--- config.mk ---
export PLATFORM = asap7
export DESIGN_NAME = approx_add_err_monitor
export DESIGN_NICKNAME = d
export VERILOG_FILES = /design/src/rtl/approx_add_err_monitor.sv
export SDC_FILE = /design/constraint.sdc
export NUM_CORES = 1
export LEC_CHECK = 0
export BUFFER_PORTS_ARGS = -buffer_cell BUFx4_ASAP7_75t_R
export CAP_MARGIN = 30
export CORE_MARGIN = 0.5
export CORE_UTILIZATION = 64
export CORNER = TC
export DETAILED_ROUTE_END_ITERATION = 10
export HOLD_SLACK_MARGIN = 2.0
export PLACE_DENSITY = 0.88
export SLEW_MARGIN = 5
export SYNTH_ARGS = -nofsm -noshare
export SYNTH_HDL_FRONTEND = slang
export SYNTH_SLANG_ARGS = --single-unit
export TNS_END_PERCENT = 10
--- constraint.sdc ---
# times in ps, capacitances in fF
create_clock -name clk -period 790 [get_ports clk]
set_clock_uncertainty 10 [all_clocks]
set_input_delay 118.5 -clock clk [delete_from_list [all_inputs] [get_ports clk]]
set_output_delay 118.5 -clock clk [all_outputs]
set_load 2 [all_outputs]
--- src/rtl/approx_add_err_monitor.sv ---
// approx_add_err_monitor
//   Error-characterisation engine for an approximate adder. Each accepted beat
//   carries two operands and the approximate adder's sum. The exact sum is
//   formed internally, and the engine accumulates sample count, erroneous-sample
//   count, saturating sum of absolute error and maximum absolute error over a
//   programmed number of samples.
//
//   Optional feature: define ERR_BIAS_EN to add sum_signed_err, a saturating
//   signed accumulation of (approx_sum - exact).
//
// Ports
//   clk            rising-edge clock
//   rst            synchronous, active-high reset
//   start          one-cycle pulse; honoured in IDLE or DONE only
//   num_samples    samples per run, latched when start is accepted
//   in_valid       beat valid
//   in_ready       registered; high in RUN while accepted < num_samples
//   in1, in2       operands
//   approx_sum     approximate sum of in1 and in2 (WIDTH+1 bits)
//   busy           high in RUN and DRAIN
//   done           high in DONE; statistics are stable while it is high
//   sample_cnt     samples processed
//   err_cnt        samples whose approx_sum differs from in1+in2
//   sum_abs_err    saturating sum of |approx_sum - exact|
//   max_err        largest |approx_sum - exact| seen
//   sum_signed_err (ERR_BIAS_EN only) saturating sum of (approx_sum - exact)
module approx_add_err_monitor #(
  parameter int WIDTH = 16,
  parameter int CNT_W = 32,
  parameter int ACC_W = 48
) (
  input  logic             clk,
  input  logic             rst,
  input  logic             start,
  input  logic [CNT_W-1:0] num_samples,
  input  logic             in_valid,
  output logic             in_ready,
  input  logic [WIDTH-1:0] in1,
  input  logic [WIDTH-1:0] in2,
  input  logic [WIDTH:0]   approx_sum,
  output logic             busy,
  output logic             done,
  output logic [CNT_W-1:0] sample_cnt,
  output logic [CNT_W-1:0] err_cnt,
  output logic [ACC_W-1:0] sum_abs_err,
  output logic [WIDTH:0]   max_err
`ifdef ERR_BIAS_EN
  ,
  output logic [ACC_W-1:0] sum_signed_err
`endif
);

  typedef enum logic [1:0] {IDLE, RUN, DRAIN, DONE} state_t;

  // One spare bit above the wider operand catches the carry-out for saturation.
  localparam int AW = ((ACC_W > WIDTH + 1) ? ACC_W : WIDTH + 1) + 1;

  state_t           state;
  logic [CNT_W-1:0] num_lat;
  logic [CNT_W-1:0] accepted;
  logic             accept;
  logic             start_acc;

  logic             s1_valid;
  logic [WIDTH:0]   s1_exact;
  logic [WIDTH:0]   s1_approx;
  logic [WIDTH:0]   s1_abs;
  logic             s2_valid;
  logic [WIDTH:0]   s2_abs;

  logic [AW-1:0]    abs_sum;
  logic [ACC_W-1:0] abs_next;

  assign accept    = in_valid && in_ready;
  assign start_acc = start && ((state == IDLE) || (state == DONE));

  // Control FSM; in_ready, busy and done are registered alongside the state.
  always_ff @(posedge clk) begin
    if (rst) begin
      state    <= IDLE;
      num_lat  <= '0;
      accepted <= '0;
      in_ready <= 1'b0;
      busy     <= 1'b0;
      done     <= 1'b0;
    end else begin
      case (state)
        IDLE, DONE: begin
          if (start) begin
            num_lat  <= num_samples;
            accepted <= '0;
            if (num_samples == '0) begin
              state    <= DONE;
              in_ready <= 1'b0;
              busy     <= 1'b0;
              done     <= 1'b1;
            end else begin
              state    <= RUN;
              in_ready <= 1'b1;
              busy     <= 1'b1;
              done     <= 1'b0;
            end
          end
        end
        RUN: begin
          if (accept) begin
            accepted <= accepted + CNT_W'(1);
            if (accepted + CNT_W'(1) == num_lat) begin
              in_ready <= 1'b0;
              state    <= DRAIN;
            end
          end
        end
        DRAIN: begin
          if (!s1_valid && !s2_valid) begin
            state <= DONE;
            busy  <= 1'b0;
            done  <= 1'b1;
          end
        end
        default: begin
          state    <= IDLE;
          in_ready <= 1'b0;
          busy     <= 1'b0;
          done     <= 1'b0;
        end
      endcase
    end
  end

  // Magnitude formed by ordered subtraction so no sign bit has to be dropped.
  always_comb begin
    s1_abs = (s1_approx >= s1_exact) ? (s1_approx - s1_exact)
                                     : (s1_exact - s1_approx);
  end

`ifdef ERR_BIAS_EN
  localparam int SW = ((ACC_W > WIDTH + 2) ? ACC_W : WIDTH + 2) + 1;

  logic signed [WIDTH+1:0] s1_diff;
  logic signed [WIDTH+1:0] s2_diff;
  logic signed [SW-1:0]    sgn_sum;
  logic signed [SW-1:0]    sgn_max;
  logic signed [SW-1:0]    sgn_min;
  logic [ACC_W-1:0]        sgn_next;

  always_comb begin
    s1_diff = $signed({1'b0, s1_approx}) - $signed({1'b0, s1_exact});
  end

  always_comb begin
    sgn_max = '0;
    sgn_max[ACC_W-2:0] = '1;
    sgn_min = '1;
    sgn_min[ACC_W-2:0] = '0;
    sgn_sum = SW'($signed(sum_signed_err)) + SW'(s2_diff);
    if (sgn_sum > sgn_max) begin
      sgn_next = sgn_max[ACC_W-1:0];
    end else if (sgn_sum < sgn_min) begin
      sgn_next = sgn_min[ACC_W-1:0];
    end else begin
      sgn_next = sgn_sum[ACC_W-1:0];
    end
  end
`endif

  // Two-stage datapath: S1 holds exact/approx, S2 holds the error magnitude.
  always_ff @(posedge clk) begin
    if (rst) begin
      s1_valid  <= 1'b0;
      s1_exact  <= '0;
      s1_approx <= '0;
      s2_valid  <= 1'b0;
      s2_abs    <= '0;
`ifdef ERR_BIAS_EN
      s2_diff   <= '0;
`endif
    end else begin
      s1_valid <= accept;
      if (accept) begin
        s1_exact  <= {1'b0, in1} + {1'b0, in2};
        s1_approx <= approx_sum;
      end
      s2_valid <= s1_valid;
      if (s1_valid) begin
        s2_abs <= s1_abs;
`ifdef ERR_BIAS_EN
        s2_diff <= s1_diff;
`endif
      end
    end
  end

  always_comb begin
    abs_sum  = AW'(sum_abs_err) + AW'(s2_abs);
    abs_next = (|abs_sum[AW-1:ACC_W]) ? '1 : abs_sum[ACC_W-1:0];
  end

  // Statistics clear on reset and on an accepted start, then absorb S2 beats.
  always_ff @(posedge clk) begin
    if (rst || start_acc) begin
      sample_cnt     <= '0;
      err_cnt        <= '0;
      sum_abs_err    <= '0;
      max_err        <= '0;
`ifdef ERR_BIAS_EN
      sum_signed_err <= '0;
`endif
    end else if (s2_valid) begin
      sample_cnt  <= sample_cnt + CNT_W'(1);
      err_cnt     <= err_cnt + CNT_W'(s2_abs != '0);
      sum_abs_err <= abs_next;
      if (s2_abs > max_err) begin
        max_err <= s2_abs;
      end
`ifdef ERR_BIAS_EN
      sum_signed_err <= sgn_next;
`endif
    end
  end

endmodule

==> results of run 1 <==
## where the power goes
| group | switching (mW) | internal, mW | leakage (nW) |
|---|---|---|---|
| sequential | 0.0221 | 0.404 | 55.3 |
| combinational | 0.166 | 0.161 | 197 |
| clock | 0.141 | 0.188 | 11.0 |
## sequential cells by signal, indices dropped and copies added (netlist names)
name         count
sum_abs_err     48
max_err         17
err_cnt         32
sample_cnt      32
in_ready         1
state            2
s1_approx       17
num_lat         32
s2_valid         1
s1_valid         1
s2_abs          17
done             1
busy             1
accepted        32
s1_exact        17
## per-stage QoR
step           hold WS (ps)  std cells  worst slack (ps)
5_1_grt               32.09       2211             200.2
6_report              40.68       2211             215.3
2_1_floorplan         44.63       1899             252.8
3_5_place_dp          52.02       2155             217.5
3_3_place_gp          52.31       2155             229.8
4_1_cts               36.16       2211             219.1
## cell usage in the layout, fill, tap and decap left out, types with 5 or more instances in the layout
cell type,synthesis,layout
AO21x1,98,98
OA31x2,6,6
BUFx2,106,11
BUFx4f,0,6
AND4x1,22,22
NAND2x1,150,150
OR3x1,103,103
OR5x1,29,29
AO22x1,13,13
BUFx4,1,219
XNOR2x2,123,123
OAI22x1,5,5
OR2x2,61,61
OA211x2,116,116
OAI21x1,39,39
NOR3x1,5,5
MAJx2,49,49
OA21x2,70,70
AND5x1,13,13
NOR2x1,55,55
OR4x1,66,66
AOI211x1,17,17
AOI21x1,36,36
INVx1,220,219
XOR2x2,32,32
BUFx8,0,27
DFFHQNx1,251,251
AO32x1,5,5
AND3x1,90,90
AND2x2,72,72
AOI22x1,6,6
AO221x1,20,20
## critical path, stage by stage (launching register included)
cell and delay (ps):
DFFHQNx1 82, OR2x2 37, FAx1 24, INVx1 19
MAJx2 28, AO211x2 28, AO21x1 25, AO211x2 34
AO21x1 24, AO211x2 53, NOR2x1 92, OR5x1 67
OA211x2 37
## per-layer routing
layer  wire, um  GRT usage [%]
M2         1722          31.72
M3         2293          27.50
M4          459          2.275
M5          107          2.304
M6            0              0
M7            0              0
## final timing paths
| path | startpoint | to |
|---|---|---|
| worst max register to register | s2_abs[0] | sum_abs_err[39] |
| worst max-delay path | s2_abs[0] | sum_abs_err[39] |
| worst min-delay path | num_samples[11] | num_lat[11] |
| worst min register to register | sum_abs_err[47] | sum_abs_err[47] |
## logic make-up after synthesis
logic type      synth area share (%)
buf+inv                        7.398
fa+ha+maj                      2.899
xor+xnor                       10.61
simple gates                   26.19
flops                          31.03
compound gates                 21.87
## cell usage after synthesis (5+ instances only)
library cell | count | area share, %
OA31x2 | 6 | 0.56
XNOR2x2 | 123 | 8.4
AO221x1 | 20 | 1.2
AND5x1 | 13 | 0.64
AO21x1 | 98 | 3.6
NOR3x1 | 5 | 0.34
OA21x2 | 70 | 3.0
OR5x1 | 29 | 1.4
AOI22x1 | 6 | 0.37
OAI22x1 | 5 | 0.31
NAND2x1 | 150 | 5.6
MAJx2 | 49 | 2.7
OR4x1 | 66 | 2.9
DFFHQNx1 | 251 | 31
AND2x2 | 72 | 2.7
AOI21x1 | 36 | 1.8
XOR2x2 | 32 | 2.2
OA211x2 | 116 | 5.7
INVx1 | 220 | 4.1
NOR2x1 | 55 | 2.0
OAI21x1 | 39 | 1.9
AO32x1 | 5 | 0.25
AOI211x1 | 17 | 1.3
AO22x1 | 13 | 0.72
OR3x1 | 103 | 3.8
BUFx2 | 106 | 3.3
AND4x1 | 22 | 0.95
AND3x1 | 90 | 3.3
OR2x2 | 61 | 2.3
## final cells by class
class | count | area [um^2] | share of cell area [%]
repair buffers | 223 | 22.83 | 8.666
clock inverters | 5 | 0.6707 | 0.2546
well taps | 140 | 4.082 | 1.549
flip-flops and latches | 251 | 73.19 | 27.78
multi-input cells | 1321 | 145.2 | 55.13
inverters | 220 | 9.637 | 3.658
clock buffers | 51 | 7.815 | 2.966
==> results.md, run 1 <==
* Setup-failing EPs final at 0
* Die width at ~20 um
* Unrepaired setup endpoints after global routing: false
* Antenna-violating nets left at 0
* Initial DRT Pass Iterations at 4
* Overflow after GRT at 0
* Die H at 20.20 um
* Reg2Reg Depth at 12
* Clock latency on the worst-skew pair at roughly 110 ps
* Initial drt markers at 398
* Core Region at 361.3 um^2
* Ant diodes at 0
* Vias at ~18000
* Final Max Tran Viols at 0
* Synth-to-Final Area Change at 11.69%
* I/O Buffers at 216
* Residual DRC at 0
* CTS resizes at 0
* Sequential share of the synthesized area at 31.03%
* Fill cells at 1848
* Endpoint class of the critical path: register
* Vias per cell at 7.943
* DR WL/cell at ~2.1 um
* Initial Util at 65.29%
* PD cells at 4108 mW/mm^2
* Critical path required time at between 800 and 900 ps
* Post-Syn Nets at 1986
* Least-Margin Pin Slew at approximately 220 ps
* TritonCTS buffer count at 30
* Io pins at 217
* Startpoint Class: register
* Routability-driven placement congestion ratio at 0.5999
* CP max FO at 29
* Final hold viol count at 0
* Setup TNS at 0 ps
* Drt total wl at 4583 um
* Pwr Total at 1.082 mW
* Synth Warn # at 1
* Slew margin rel. at 32.07%
* Yosys reg bits at between 200 and 300
* Share of cells above drive strength 1 at about two fifths
* Post-CTS setup buffer count at 0
* Largest net degree at the start of global routing at 90
* Global-route usage over all layers at a little over an eighth
* HP Class: in2reg
* Clk buf depth at 3
* Global-route wire length before repair at 7391 um
* H-tree Lvls at 1
* Peak supply drop at 0.001429 V
* Dominant synthesized flop cell: DFFHQNx1
* Synth unique cells at 39
* TritonCTS clock tree: built
* HPWL after DPL at 3423 um
* WS Path Type: reg2reg
* Period utilization at 72.75%
* Hold Path Depth at 2
* Max Fclk at 1740 MHz
* Post-placement cell area at 255.0 um^2
* Final core occ at between 70% and 80%
* Gate Count Post-Synth at 1899
* Status: complete, no violations
* CTS root buf: BUFx4
* Avg Cell Area, Syn at 0.1242 um^2
* Crit path DAT at between 600 and 700 ps
* Die area at 408.0 um^2
* P_leak at 263.6 nW
* Post-Syn Area at between 200 and 250 um^2
* Final #Nets at 2134
* Max Cap Viol at 0
* Async S/R FF share, synth at 0%
* Flop-to-flop setup slack at 215 ps
* CTS hold repair buffers at 0
* Vias in the first global route at 16100
* Sink Count at roughly 250
* CTS clk-pin slew, worst paths at 18 ps
* Tmin final at 574.7 ps
* # rows at 70
* Final non-filler cell area at 263.5 um^2
Note: power is estimated with default switching activity, not from simulation.
==> inputs of run 2 (changes only) <==
ABC_AREA = 1   (was default)
CORE_UTILIZATION = 54   (was 64)
PLACE_DENSITY = 0.79   (was 0.88)
clock period = 460 ps   (was 790 ps; I/O delays follow)
==> results.md, run 2 <==
* Status: complete, no violations
* HP Class: in2reg
* Reg2Reg Depth at 16 (+4)
* Peak supply drop at 0.005555 V (+290%)
* Area occupied by registers at 73.19 um^2 (unchanged)
* Synth-to-Final Area Change at 13.25%
* Synth top area share at 28.15% (-2.9 points)
* CTS hold repair buffers at 27 (+27)
* Critical path required time at 518 ps (-358 ps)
* Internal Pwr Total at 1.274 mW (+69%)
* Clk buf depth at 3 (unchanged)
* TritonCTS buffer count at 16 (-47%)
* Endpoint class of the critical path: register
* Most common cell in the netlist: INVx1
* M3 wire len at 2732 um (+19%)
* Initial drt markers at 349 (-12%)
* Residual DRC at 0 (unchanged)
* Crit path DAT at 491 ps (-170 ps)
* Worst path most repeated cell: NOR2x1
* Pre-CTS setup slack at 34.45 ps (-183.1 ps)
* Max Cap Viol at 0 (unchanged)
* CP max FO at 20 (-31%)
* Hold Path Depth at 2 (unchanged)
* Post-Syn Area at 260.0 um^2 (+10%)
* Post-Syn Nets at 2386 (+20%)
* DR WL/cell at 2.019 um (-2.6%)
* PD cells at 6507 mW/mm^2 (+58%)
* Net Sw Frac at 33.50% (+3.1 points)
* Slew margin rel. at 56.05% (+24 points)
* Yosys top cell by area: DFFHQNx1
* Final non-filler cell area at 294.4 um^2 (+12%)
* Gate Count Post-Synth at 2299 (+21%)
* Initial Util at 54.36% (-11 points)
* Setup-failing EPs final at 0 (unchanged)
* CTS clk-pin slew, worst paths at 16 ps (-2 ps)
* Sequential Power Share at 37.3% (-2.1 points)
* Max Fclk at 2313 MHz (+33%)
* Final worst setup slack at 27.61 ps (-187.7 ps)
* Synth Warn # at 1 (unchanged)
* Largest net degree at the start of global routing at 102 (+13%)
* Sink Count at 251 (unchanged)
* Avg Cell Area, Syn at 0.1131 um^2 (-9.0%)
* Final Max Tran Viols at 0 (unchanged)
* Routed wl M4 at 588 um (+28%)
* P_leak at 284.6 nW (+8.0%)
* Period utilization at 94.00% (+21 points)
* Die H at 22.94 um (+14%)
* Clock power share at 28.7% (-1.7 points)
* Max reg flops at 48 (unchanged)
* Flop-to-flop setup slack at 28 ps (-188 ps)
* Share of cells above drive strength 1 at 30.16% (-9.5 points)
* Wl on M2 at 2044 um (+19%)
* Final hold viol count at 0 (unchanged)
* Setup TNS at 0 ps (unchanged)
* Final cell count without fillers at 2705 (+22%)
* Drt total wl at 5461 um (+19%)
* Startpoint Class: register
* Routability-driven placement congestion ratio at 0.6090 (+1.5%)
* # rows at 81 (+16%)
* Synth unique cells at 42 (+7.7%)
* Final #Nets at 2620 (+23%)
* Post-placement cell area at 284.2 um^2 (+11%)
* Synth top cells by count: 384 x INVx1, 261 x NOR2x1, 251 x DFFHQNx1, 204 x NAND2x1, 168 x AO21x1
* Yosys reg bits at 251 (unchanged)
* Critical path's slowest cell: DFFHQNx1
* Tmin final at 432.4 ps (-142.3 ps)
* Most common cell after layout, fill and taps aside: INVx1
* Critical Path Max Stage Delay at 61 ps (-32 ps)
* Die width at 22.94 um (+14%)
* Synth top area cells: DFFHQNx1 28%, NOR2x1 8.8%, NAND2x1 6.9%
* Dpl cells at 2635 (+22%)
* Vias per cell at 7.284 (-8.3%)
* Most frequent cells in the layout: 382 x INVx1, 261 x NOR2x1, 251 x DFFHQNx1, 216 x BUFx4, 204 x NAND2x1
* CTS root buf: BUFx8
* Overflow after GRT at 0 (unchanged)
* TritonCTS clock tree: built
* Async S/R FF share, synth at 0% (unchanged)
* Multi-input logic area at 164.0 um^2 (+13%)
* Least-Margin Pin Slew at 140.7 ps (-76.73 ps)
* Vias in the first global route at 18420 (+14%)
* Ant diodes at 0 (unchanged)
* H-tree Lvls at 1 (unchanged)
* Sequential share of the synthesized area at 28.15% (-2.9 points)
* Vias at 19700 (+12%)
* Initial DRT Pass Iterations at 4 (unchanged)
* Post-CTS setup buffer count at 0 (unchanged)
* Fill cells at 2530 (+37%)
* WS Path Type: reg2reg
* Clock latency on the worst-skew pair at 87 ps (-20 ps)
* HPWL after DPL at 4334 um (+27%)
* Most flop-heavy register: sum_abs_err
* Core Region at 478.3 um^2 (+32%)
* I/O Buffers at 216 (unchanged)
* Global-route usage over all layers at 12.19% (-0.97 points)
* Unrepaired setup endpoints after global routing: false
* DR top layer: M5
* Combinational share of power at 33.9% (+3.7 points)
* CTS resizes at 0 (unchanged)
* Die area at 526.3 um^2 (+29%)
* Global-route wire length before repair at 8692 um (+18%)
* Cell Chain, Critical Path: INVx1, NOR2x1, NOR2x1, INVx2, NOR2x1, NAND2x1, NOR2x1, AO21x1, AOI21x1, NAND2x1, BUFx6f, INVx4, NOR2x1, NOR2x1, AOI21x1, AOI21x1
* Net switching power at 0.6418 mW (+95%)
* Io pins at 217 (unchanged)
* Antenna-violating nets left at 0 (unchanged)
* Dominant synthesized flop cell: DFFHQNx1
-- run 2: changes by cell type after synthesis, sizes merged, moves of 59 or more --
cell,delta
AND2,+65
AO21,+70
NAND2,+63
OR4,-59
OA211,-101
OA21,+87
AOI21,+114
NOR2,+211
XNOR2,-103
INV,+171
OR3,-69
-- run 2: cell families after synthesis --
| group | synth area share, % |
|---|---|
| xor+xnor | 5.860 |
| compound gates | 26.99 |
| fa+ha+maj | 0.3589 |
| buf+inv | 8.787 |
| simple gates | 29.85 |
| flops | 28.15 |
-- run 2: path summary, 6_finish.rpt --
check / start / to
worst min-delay path: num_samples[16] / num_lat[16]
worst max-delay path: s1_exact[12] / s2_abs[2]
worst min register to register: sample_cnt[15] / sample_cnt[15]
worst max register to register: s1_exact[12] / s2_abs[2]
-- run 2: routing by layer --
layer  up-vias  track usage (%)
M7           -                0
M5           0            1.565
M2       10500            28.76
M3        1160            26.14
M6           0                0
M1        7936                -
M4         111            2.428
-- run 2: layout make-up --
type / instances / area share [%]
inverters: 391 / 5.873
clock buffers: 22 / 2.208
flip-flops and latches: 251 / 24.86
clock inverters: 6 / 0.2426
multi-input cells: 1584 / 55.69
well taps: 162 / 1.604
repair buffers: 289 / 9.527
-- run 2: critical path, delay by kind of cell, from the launching register on --
family / cells / cell delay, ps
AO/OA/AOI/OAI: 4 / 80
buffers and inverters: 4 / 84
flip-flops: 1 / 61
AND/OR/NAND/NOR: 8 / 175
-- run 2: metrics by stage --
| stage | power [mW] | utilization [%] | hold slack, ps |
|---|---|---|---|
| 2_1_floorplan | 1.300 | - | 41.38 |
| 4_1_cts | 1.917 | 61.33 | 2.077 |
| 5_1_grt | 1.970 | 61.56 | 2.107 |
| 6_report | 1.916 | 61.56 | 5.844 |
| 3_5_place_dp | 1.379 | 59.41 | 43.20 |
| 3_3_place_gp | 1.373 | 59.41 | 42.47 |
-- run 2: power groups by stage --
stage | Sequential (mW) | Clock, mW | Combinational (mW)
2_1_floorplan | 0.733 | 0 | 0.567
3_3_place_gp | 0.738 | 0 | 0.635
3_5_place_dp | 0.738 | 0 | 0.641
4_1_cts | 0.717 | 0.554 | 0.646
5_1_grt | 0.716 | 0.574 | 0.680
6_report | 0.716 | 0.550 | 0.650
==> inputs of run 3 (changes only) <==
CORE_UTILIZATION = 65   (was 54)
PLACE_DENSITY = 0.88   (was 0.79)
clock period = 525 ps   (was 460 ps; I/O delays follow)
==> results.md, run 3 (synthesis gave the netlist of run 2 again) <==
* Status: complete, no violations
* Most frequent cells in the layout: 382 x INVx1, 261 x NOR2x1, 251 x DFFHQNx1, 219 x BUFx4, 204 x NAND2x1
* Vias in the first global route at 18510 (+0.50%)
* Antenna-violating nets left at 0 (unchanged)
* Unrepaired setup endpoints after global routing: false
* Global-route wire length before repair at 8604 um (-1.0%)
* Initial DRT Pass Iterations at 6 (+2)
* Net Sw Frac at 33.20% (-0.30 points)
* M3 wire len at 2690 um (-1.5%)
* PD cells at 5669 mW/mm^2 (-13%)
* Most flop-heavy register: sum_abs_err
* Tmin final at 455.8 ps (+23.43 ps)
* Routed wl M4 at 640 um (+8.8%)
* Peak supply drop at 0.002547 V (-54%)
* Clk buf depth at 3 (unchanged)
* CTS resizes at 0 (unchanged)
* Clock power share at 28.5% (-0.2 points)
* Vias at 19850 (+0.74%)
* HP Class: in2reg
* Synth-to-Final Area Change at 13.59%
* Final Max Tran Viols at 0 (unchanged)
* WS Path Type: reg2reg
* Clock latency on the worst-skew pair at 107 ps (+19 ps)
* Critical Path Max Stage Delay at 63 ps (+2 ps)
* Post-CTS setup buffer count at 0 (unchanged)
* CTS clk-pin slew, worst paths at 16 ps (about the same)
* Reg2Reg Depth at 14 (-2)
* Endpoint class of the critical path: register
* Residual DRC at 0 (unchanged)
* Global-route usage over all layers at 14.56% (+2.4 points)
* Ant diodes at 0 (unchanged)
* Wl on M2 at 1889 um (-7.6%)
* Crit path DAT at 534 ps (+43 ps)
* Period utilization at 86.82% (-7.2 points)
* Io pins at 217 (unchanged)
* Die area at 441.0 um^2 (-16%)
* Setup-failing EPs final at 0 (unchanged)
* Critical path's slowest cell: DFFHQNx1
* Final #Nets at 2646 (+0.99%)
* Final worst setup slack at 69.18 ps (+41.57 ps)
* Final cell count without fillers at 2727 (+0.81%)
* Most common cell after layout, fill and taps aside: INVx1
* Instance count on the critical path at 14 (-2)
* Hold Path Depth at 3 (+1)
* Internal Pwr Total at 1.118 mW (-12%)
* Cell Chain, Critical Path: INVx1, NOR2x1, NOR2x1, AND2x2, AO21x1, AO21x1, AND2x2, OAI21x1, NAND2x1, BUFx3, AND2x2, NOR2x1, AOI21x1, AOI21x1
* Pwr Total at 1.674 mW (-13%)
* Core Region at 392.7 um^2 (-18%)
* Worst Path Buf+Inv at 2 (-2)
* Sequential Power Share at 37.5% (+0.2 points)
* Max Fclk at 2194 MHz (-5.1%)
* I/O Buffers at 216 (unchanged)
* Share of cells above drive strength 1 at 31.19% (+1.0 points)
* CTS root buf: BUFx4
* # rows at 73 (-9.9%)
* CP max FO at 11 (-45%)
* Critical path required time at 603 ps (+85 ps)
* Sink Count at 251 (unchanged)
* Max Cap Viol at 0 (unchanged)
* P_leak at 283.7 nW (-0.33%)
* Initial drt markers at 308 (-12%)
* TritonCTS buffer count at 30 (+14)
* Net switching power at 0.5559 mW (-13%)
* Dpl cells at 2607 (-1.1%)
* H-tree Lvls at 1 (unchanged)
* Setup TNS at 0 ps (unchanged)
* Slew margin rel. at 40.84% (-15 points)
* Overflow after GRT at 0 (unchanged)
* HPWL after DPL at 4171 um (-3.8%)
* Initial Util at 66.20% (+12 points)
* DR WL/cell at 1.962 um (-2.8%)
* Combinational share of power at 33.9% (about the same)
* Cell family contributing the most delay on the critical path: simple AND/OR/NAND/NOR gates
* Routability-driven placement congestion ratio at 0.6177 (+1.4%)
* Startpoint Class: register
* Die width at 21 um (-8.5%)
* Drt total wl at 5351 um (-2.0%)
* Die H at 21 um (-8.5%)
* Max reg flops at 48 (unchanged)
* Pre-CTS setup slack at 72.49 ps (+38.04 ps)
* TritonCTS clock tree: built
* Vias per cell at 7.279 (about the same)
* Least-Margin Pin Slew at 189.3 ps (+48.65 ps)
* Largest net degree at the start of global routing at 64 (-37%)
* Final hold viol count at 0 (unchanged)
-- run 3: changes by cell type in the layout (fill, tap and decap cells not counted), moves of 3 or more --
| cell | change |
|---|---|
| BUFx8 | +24 |
| BUFx2 | +33 |
| BUFx4f | +8 |
| BUFx3 | -12 |
| BUFx4 | +3 |
| BUFx16f | -14 |
-- run 3: per-layer routing --
metal / track usage (%) / vias up / part of all wire (%)
M3: 31.14 / 1210 / 50
M2: 34.05 / 10480 / 35
M7: 0 / - / 0
M6: 0 / 0 / 0
M1: - / 8000 / -
M5: 2.523 / 0 / 2.5
M4: 2.799 / 157 / 12
-- run 3: worst register-to-register path: cells and delay by family (launching register included) --
family          cells  stage delay (ps)
buf+inv             2               63
compound gates      5              112
flops               1               63
simple gates        7              192
-- run 3: path summary, 6_finish.rpt --
kind | endpoint | slack [ps] | from
max reg2reg | s2_abs[3] | 69 | s1_exact[1]
min | s1_approx[0] | 12 | approx_sum[0]
max | s2_abs[3] | 69 | s1_exact[1]
min reg2reg | err_cnt[11] | 43 | err_cnt[11]
-- run 3: through the flow --
| stage | utilization, % | hold slack, ps | instance area [um^2] |
|---|---|---|---|
| 2_1_floorplan | - | 41.38 | 260.0 |
| 3_3_place_gp | 71.97 | 42.59 | 282.6 |
| 4_1_cts | 74.89 | 2.874 | 294.1 |
| 6_report | 75.20 | 11.52 | 295.3 |
| 3_5_place_dp | 71.97 | 43.26 | 282.6 |
| 5_1_grt | 75.20 | 3.869 | 295.3 |
-- run 3: layout make-up --
| cell class | count | area, um^2 |
|---|---|---|
| timing repair buffer | 301 | 28.75 |
| tap | 146 | 4.257 |
| clock inverter | 3 | 0.2187 |
| multi-input combinational | 1584 | 164.0 |
| fill | 1948 | 97.39 |
| inverter | 391 | 17.29 |
| sequential | 251 | 73.19 |
| clock buffer | 51 | 7.669 |
-- run 3: power groups by stage --
stage                     combinational [mW]  clock [mW]  sequential, mW
after floorplan                        0.497           0           0.642
after global placement                 0.549           0           0.647
after detailed placement               0.555           0           0.647
after CTS                              0.562       0.481           0.629
after global routing                   0.592       0.501           0.629
final                                  0.568       0.478           0.629
-- run 3: what timing repair did --
item	in CTS	in global routing
endpoints found under the setup margin	0	0
hold buffers	49	17
endpoints found under the hold margin	49	18
